$ cat src/rtl/lottery_pkg.sv
// Shared constants for the lottery draw: number width, draw size, LFSR taps/seed, FSM encoding.
package lottery_pkg;

  localparam int NUM_W     = 5;
  localparam int NUM_COUNT = 4;

  localparam logic [15:0] DEFAULT_SEED = 16'hACE1;
  localparam int TAP_A = 0;
  localparam int TAP_B = 2;
  localparam int TAP_C = 3;
  localparam int TAP_D = 5;

  typedef enum logic [1:0] {
    IDLE = 2'd0,
    DRAW = 2'd1,
    FIN  = 2'd2
  } state_t;

  // Fibonacci right-shift step; feedback enters at bit 15.
  function automatic logic [15:0] lfsr_next(input logic [15:0] l);
    return {l[TAP_A] ^ l[TAP_B] ^ l[TAP_C] ^ l[TAP_D], l[15:1]};
  endfunction

endpackage

$ cat src/rtl/lottery_draw_lfsr16.sv
// Free-running 16-bit LFSR; steps on every clock edge regardless of draw state.
module lfsr16 #(
  parameter logic [15:0] SEED = lottery_pkg::DEFAULT_SEED
) (
  input  logic        CLK,
  input  logic        RST,
  output logic [15:0] q
);
  import lottery_pkg::*;

  always_ff @(posedge CLK or posedge RST) begin
    if (RST) q <= SEED;
    else     q <= lfsr_next(q);
  end

endmodule

$ cat src/rtl/lottery_draw.sv
// Draws four distinct non-zero winning numbers from an LFSR on START, then raises SYSRDY.
// Handshake: START is a level sampled only in IDLE; DONE pulses for the single FIN cycle; SYSRDY holds until the next accepted START.
module lottery_draw #(
  parameter int          NUM_W   = lottery_pkg::NUM_W,
  parameter int          MAX_NUM = 31,
  parameter logic [15:0] SEED    = lottery_pkg::DEFAULT_SEED
) (
  input  logic             CLK,
  input  logic             RST,
  input  logic             START,
  output logic [NUM_W-1:0] W1,
  output logic [NUM_W-1:0] W2,
  output logic [NUM_W-1:0] W3,
  output logic [NUM_W-1:0] W4,
  output logic             BUSY,
  output logic             DONE,
  output logic             SYSRDY,
  output logic [1:0]       dbg_state
);
  import lottery_pkg::*;

  state_t state, state_nxt;
  logic [15:0] lfsr_q;
  logic [NUM_COUNT-1:0][NUM_W-1:0] w_q;
  logic [1:0] idx;
  logic [NUM_W-1:0] cand;
  logic is_dup, accept, last_slot, rdy_q;
  logic unused_lfsr_hi;

  lfsr16 #(.SEED(SEED)) u_lfsr (
    .CLK (CLK),
    .RST (RST),
    .q   (lfsr_q)
  );

  assign cand           = lfsr_q[NUM_W-1:0];
  assign unused_lfsr_hi = ^lfsr_q[15:NUM_W];
  assign last_slot      = (idx == 2'(NUM_COUNT - 1));

  // Only slots already filled in this draw take part in the duplicate check.
  always_comb begin
    is_dup = 1'b0;
    for (int i = 0; i < NUM_COUNT; i++) begin
      if ((i < int'(idx)) && (w_q[i] == cand)) is_dup = 1'b1;
    end
  end

  assign accept = (state == DRAW) && (cand != '0) && (int'(cand) <= MAX_NUM) && !is_dup;

  always_ff @(posedge CLK or posedge RST) begin
    if (RST) state <= IDLE;
    else     state <= state_nxt;
  end

  always_comb begin
    state_nxt = state;
    BUSY      = 1'b0;
    DONE      = 1'b0;
    case (state)
      IDLE: if (START) state_nxt = DRAW;
      DRAW: begin
        BUSY = 1'b1;
        if (accept && last_slot) state_nxt = FIN;
      end
      FIN: begin
        DONE      = 1'b1;
        state_nxt = IDLE;
      end
      default: state_nxt = IDLE;
    endcase
  end

  // SYSRDY rises on the same edge that stores the fourth number, so it is high alongside DONE.
  always_ff @(posedge CLK or posedge RST) begin
    if (RST) begin
      w_q   <= '0;
      idx   <= '0;
      rdy_q <= 1'b0;
    end else begin
      case (state)
        IDLE: if (START) begin
          w_q   <= '0;
          idx   <= '0;
          rdy_q <= 1'b0;
        end
        DRAW: if (accept) begin
          w_q[idx] <= cand;
          idx      <= idx + 2'd1;
          if (last_slot) rdy_q <= 1'b1;
        end
        default: ;
      endcase
    end
  end

  assign W1        = w_q[0];
  assign W2        = w_q[1];
  assign W3        = w_q[2];
  assign W4        = w_q[3];
  assign SYSRDY    = rdy_q;
  assign dbg_state = state;

endmodule

$ cat config.mk
export PLATFORM = asap7
export DESIGN_NAME = lottery_draw
export DESIGN_NICKNAME = d
export VERILOG_FILES = /design/src/rtl/lottery_pkg.sv /design/src/rtl/lottery_draw_lfsr16.sv /design/src/rtl/lottery_draw.sv
export SDC_FILE = /design/constraint.sdc
export NUM_CORES = 1
export LEC_CHECK = 0
export BUFFER_PORTS_ARGS = -buffer_cell BUFx2_ASAP7_75t_R
export CAP_MARGIN = 20
export CELL_PAD_IN_SITES_DETAIL_PLACEMENT = 0
export CELL_PAD_IN_SITES_GLOBAL_PLACEMENT = 1
export CORE_MARGIN = 1
export CORE_UTILIZATION = 43
export CORNER = TC
export CTS_CLUSTER_SIZE = 12
export DETAILED_ROUTE_END_ITERATION = 10
export PLACE_DENSITY = 0.87
export SLEW_MARGIN = 20
export SYNTH_ARGS = -nofsm -noshare
export SYNTH_HDL_FRONTEND = slang
export SYNTH_SLANG_ARGS = --single-unit
$ cat constraint.sdc
# times in ps, capacitances in fF
create_clock -name CLK -period 280 [get_ports CLK]
set_input_delay 14 -clock CLK [delete_from_list [all_inputs] [get_ports CLK]]
set_output_delay 14 -clock CLK [all_outputs]
set_load 3 [all_outputs]
== Word-level counts from Yosys, hierarchy flattened ==
Index checks and enable logic that the tools add are counted.

* Bits in latches: 0
* Register bits after elaboration: 41
* Memory bits (writable): 0
* Memories kept: 0
* Input bits: 3
* Output and inout bits: 25
* Memory bits (read-only): 0
* Logic and storage cells: 62

* Divide/modulo/power cells: 0
* Order comparisons: 5
* Eq/ne operators: 10
* Reductions and logical operators: 14
* Add/sub/neg operators: 1
* Bitwise operators: 3
* Muxes and demuxes: 21
* $mul: 0
* Shift-type cells: 0

{| class="wikitable"
|+ Operators with widths
! kind !! count
|-
| 20-bit two-way mux || 2
|-
| 20-bit case mux with 2 select lines || 1
|-
| 20-bit bitwise mux || 1
|-
| 5-bit equality test || 3
|-
| 5-bit demux with 2-bit select || 1
|-
| 1-bit two-way mux || 8
|-
| 2-bit two-way mux || 4
|-
| 2-bit case mux with 2 select lines || 2
|-
| 1-bit logical AND || 7
|-
| 2-bit inequality test, second input constant || 3
|-
| 5-bit two-way mux || 1
|-
| 5-bit nonzero test || 1
|-
| 2-bit equality test, second input constant || 2
|-
| 1-bit by 2-bit < comparator with 1-bit output, first input constant || 2
|-
| 4-bit AND reduction || 1
|-
| 2-bit by 3-bit < comparator with 1-bit output, second input constant || 1
|-
| 3-bit AND reduction || 1
|-
| 1-bit XOR || 3
|-
| 2-bit by 1-bit adder with 2-bit output, second input constant || 1
|-
| 2-bit by 1-bit equality test with 1-bit output, second input constant || 1
|-
| 2-bit by 1-bit >= comparator with 1-bit output, second input constant || 1
|-
| 2-bit logical NOT || 1
|-
| 2-bit < comparator, first input constant || 1
|-
| 2-bit by 1-bit inequality test with 1-bit output, second input constant || 1
|-
| 4 further kinds || 4
|}

== Depth between registers and ports, before layout ==
* Depth in word-level cells: 10
* Mapped depth: 9
* Depth with buffers taken out: 6

== Modules after synthesis ==
From an unflattened synthesis, not the netlist that was laid out.

* Cells, all modules: 170
* Area, all modules: 27.673 um^2

{| class="wikitable"
|+ Modules (own cells, without submodules)
! module !! cells each !! area an instance (um^2) !! sequential area each (um^2) !! instances
|-
| lottery_draw || 133 || 20.295 || 9.477 || 1
|-
| lfsr16 || 37 || 7.377 || 6.065 || 1
|}

== Least setup slack after synthesis ==
Ideal clock, no wire load.

* Path kind: reg2reg
* Start: reg idx[1]
* End: reg w_q, in the netlist W4[0]
* Stages on the path, launching flop included: 10
* Required time: 252.7 ps
* Clock period less this slack: 308.3 ps
* Library setup time: 27.3 ps
* Arrival time: 281.0 ps
* Path slack: -28.3 ps
* Buffers on the path: 3
* Cell sequence: DFFASRHQNx1 -> BUFx6f -> OR2x2 -> BUFx6f -> AOI221x1 -> AND4x2 -> NOR3x2 -> BUFx12f -> OR3x1 -> NAND3x1

* Cells in the longest elaborated chain, start to end: 9
* Elaborated cells between the ends (all ways): 21
* Classes of those cells: order compare (5); eq/ne (1); mux (8); reduce/logical (7)

{| class="wikitable"
|+ RTL lines
! item !! line !! source
|-
| from (decl) || lottery_draw.sv:25 || <nowiki>logic [1:0] idx;</nowiki>
|-
| from (signal assigned) || lottery_draw.sv:88 || <nowiki>idx <= idx + 2'd1;</nowiki>
|-
| 1-bit by 2-bit < comparator with 1-bit output || lottery_draw.sv:44 || <nowiki>if ((i < int'(idx)) && (w_q[i] == cand)) is_dup = 1'b1;</nowiki>
|-
| 1-bit logical AND || lottery_draw.sv:44 ||
|-
| 1-bit two-way mux (3 in a row) || lottery_draw.sv:44 ||
|-
| 1-bit logical NOT || lottery_draw.sv:48 || <nowiki>assign accept = (state == DRAW) && (cand != '0) && (int'(cand) <= MAX_NUM) && !is_dup;</nowiki>
|-
| 1-bit logical AND || lottery_draw.sv:48 ||
|-
| 2-bit inequality test (no line) || - ||
|-
| 3-bit AND reduction (no line) || - ||
|-
| to (signal, indexed assignment) || lottery_draw.sv:87 || <nowiki>w_q[idx] <= cand;</nowiki>
|-
| to (decl) || lottery_draw.sv:24 || <nowiki>logic [NUM_COUNT-1:0][NUM_W-1:0] w_q;</nowiki>
|}

Several ways; a longest one is shown, not always the timed one. The select of a mux whose other input is x is not followed.
A chain may end at the register's enable or synchronous reset.

== Worst setup path after layout ==
* Start: reg u_lfsr.q[2]
* End: reg w_q, in the netlist W4[3]

* Cells in the longest elaborated chain, start to end: 9
* Elaborated cells between the ends (all ways): 15
* Classes of those cells: eq/ne (4); mux (3); reduce/logical (8)

{| class="wikitable"
|+ RTL lines
! item !! line !! source
|-
| from (decl) || lottery_draw_lfsr16.sv:7 || <nowiki>output logic [15:0] q</nowiki>
|-
| from (signal assigned) || lottery_draw_lfsr16.sv:13 || <nowiki>else q <= lfsr_next(q);</nowiki>
|-
| 5-bit equality test || lottery_draw.sv:44 ||
|-
| 1-bit logical AND || lottery_draw.sv:44 ||
|-
| 1-bit two-way mux (3 in a row) || lottery_draw.sv:44 ||
|-
| 1-bit logical NOT || lottery_draw.sv:48 ||
|-
| 1-bit logical AND * || lottery_draw.sv:48 ||
|-
| 2-bit inequality test (no line) * || - ||
|-
| 3-bit AND reduction (no line) * || - ||
|}

Every way passes the cells marked *; elsewhere a longest branch is shown, timed or not.

==> results.toml <==
[run_status]
outcome = "finished with violations"
violations = "setup timing"

[cts]
cts_root_buf = "BUFx2"
h-tree-depth = 2
cts_buffers = 5
clock_sinks = 41
clk_pin_slew_worst_paths_ps = 42
cts_buffer_depth = 2
worstSkewPairLatency_ps = 56
cts_tree = "built"

[synth]
synth_top_area_cell = "DFFASRHQNx1"
netlist_area_sq_um = 30.5
ys_warn_count = 1
synth-seq-cells = 41
ys_top_cells_by_count = "DFFASRHQNx1 (41), INVx1 (41), OAI22x1 (15), OR3x1 (14), XNOR2x2 (12)"
synth_top_area_frac = 0.510
synthArstFlopShare = 1.00
synth.area.top_cells = "DFFASRHQNx1 (51%), OAI22x1 (7.2%), XNOR2x2 (6.3%), INVx1 (5.9%), OR3x1 (4.0%)"
synth_top_flop_cell = "DFFASRHQNx1"
synth_cell_types = 34
netlist_instances = 184
seq_area_frac_synth = 0.510
synth.avg_cell_area_sq_um = 0.166

[setup_path]
path_depth = 6
crit_family = "simple AND/OR/NAND/NOR gates"
worst_setup_path_start_kind = "flop"
r2r_cells = 6
worstPathArrival_ps = 348
crit_buf_inv = 0
crit_fanout = 6
cp_slowest_cell = "DFFASRHQNx1"
end_kind = "flop"
worstPathCellList = "AND5x1, OR3x1, AO21x2, OR3x2, OR4x2, NAND3x1"
crit_required_ps = 316
critPathKind = "reg2reg"
slowest_delay_ps = 86

[timing]
rsz0062_at_grt = "yes"
clock.fmax_mhz = 3200
clock-skew-final_ps = 6.59
slew_headroom = 0.459
fin_hold_ws_ps = 8.63
hold_viol = 0
min_period_over_period = 1.12
finalSetupViolations = 23
fin_ws_ps = -32.3
slew_viol_final = 0
min_period_ps = 312
worst_pin_slew_ps = 173

[final_layout]
area_delta_synth_final_pct = 32.9
antenna_cells = 0
nNetsFinal = 308
layout-drive-gt1-share = 0.438

[routing]
routed-wl-m3_microns = 288
drc_errors = 0
dr_wl_m4_microns = 64
drt_wl_total_microns = 584
ant_nets = 0
num_vias = 2108
routed_via_density = 5.76
wl_m2_microns = 221
drtIter0Drc = 28
routedWlPerCell_microns = 1.60
first_pass_iters = 3

[grt]
first_global_vias = 2049
grt_pass1_wl_microns = 983
grt_start_max_net_pins = 19
grt.total_usage = 0.0694
grt_overflow = 0

[placed_design]
dp_hpwl_microns = 421
place_congestion = 0.589
port_buffers = 27

[pwr]
p_sw_mw = 0.131
swShare = 0.369
seq_power_share = 0.403
combPwrFrac = 0.336
p_leak_nw = 34.1
p_total_mw = 0.355
ir_drop_uv = 2100
internal_power_mw = 0.224
clkPwrFrac = 0.261
p_per_area_mw_per_mm2 = 8750

[job]
cap_violations = 0

[hold_path]
hold_path_class = "in2async"

[die]
fp.dieW_microns = 10.4
start_util = 0.450
die_y_microns = 10.4
dieArea_sq_um = 109
core_sq_um = 67.8
ios = 28
num_rows = 30
-- metal layers --
layer | vias to the layer above | global-route usage | part of all wire
M1 | 797 | - | -
M2 | 1170 | 0.160 | 0.38
M3 | 126 | 0.138 | 0.49
M4 | 15 | 0.0255 | 0.11
M5 | 0 | 0.0158 | 0.014
M6 | 0 | 0 | 0
M7 | - | 0 | 0
-- per-stage QoR --
step / worst slack [ps] / area (sq um) / util / setup TNS (ps) / instances
finish: -32.3 / 40.5 / 0.598 / -595 / 366
global route: -39.2 / 40.5 / 0.598 / -780 / 366
CTS: -32.6 / 40.2 / 0.593 / -575 / 363
detailed placement: -40.1 / 38.0 / 0.560 / -819 / 340
global placement: -42.8 / 38.0 / 0.560 / -857 / 340
floorplan: -22.2 / 32.2 / - / -241 / 224
-- sequential cells by signal, indices dropped and copies added (netlist names) --
name / count
u_lfsr.q: 16
W3: 5
W4: 5
W1: 5
SYSRDY: 1
idx: 2
W2: 5
dbg_state: 2
-- path summary, 6_finish.rpt --
| path | start | end | slack (ps) |
|---|---|---|---|
| setup / recovery | u_lfsr.q[2] | W4[3] | -32 |
| hold / removal | RST | u_lfsr.q[8] | 9 |
| setup reg to reg | u_lfsr.q[2] | W4[3] | -32 |
| hold reg to reg | u_lfsr.q[8] | u_lfsr.q[7] | 42 |
| max in group asynchronous | RST | u_lfsr.q[3] | 177 |
| min in group CLK | START | SYSRDY | 15 |
-- timing repair --
action	CTS	global route
cloned	1	0
pin swaps	19	13
setup buffers	11	3
endpoints found under the setup margin	23	24
resized for setup	2	2
endpoints found under the hold margin	7	0
hold buffers	3	0
-- cell type report --
cell class / instances / area [sq um]
multi-input combinational: 91 / 11.7
tie: 41 / 1.79
timing repair buffer: 84 / 7.17
sequential: 41 / 15.5
fill: 355 / 27.3
clock buffer: 6 / 0.539
clock inverter: 2 / 0.160
tap: 60 / 1.75
inverter: 41 / 1.82
-- worst register-to-register path: cells and delay by family, from the launching register on --
kind	cells	stage delay [ps]
AOI/OAI and AO/OA	1	29
DFF	1	86
and+or+nand+nor	5	177
-- power groups by stage --
| stage | Sequential [mW] | Combinational [mW] | Clock [mW] |
|---|---|---|---|
| final | 0.143 | 0.119 | 0.0926 |
| after global routing | 0.144 | 0.125 | 0.0979 |
| after CTS | 0.143 | 0.119 | 0.0931 |
| after detailed placement | 0.147 | 0.116 | 0 |
| after global placement | 0.147 | 0.116 | 0 |
| after floorplan | 0.150 | 0.0762 | 0 |
-- logic make-up after synthesis --
group | count (synthesis) | synth area share
AOI/OAI and AO/OA | 29 | 0.135
xor gates and xnor gates | 14 | 0.0736
buffers and inverters | 52 | 0.113
DFF | 41 | 0.510
other | 1 | 0.00143
and+or+nand+nor | 47 | 0.166
-- cell usage in the layout, fill, tap and decap left out, types with 3 or more instances in the layout --
master / n
BUFx6f: 4
AOI22x1: 3
TIEHIx1: 41
NAND3x1: 5
OAI22x1: 15
BUFx2: 35
OR3x1: 14
OR4x2: 5
INVx1: 39
AND2x2: 7
NOR2x1: 3
BUFx3: 49
XNOR2x2: 12
OA22x2: 3
DFFASRHQNx1: 41
Power figures use the tool's default switching activity.
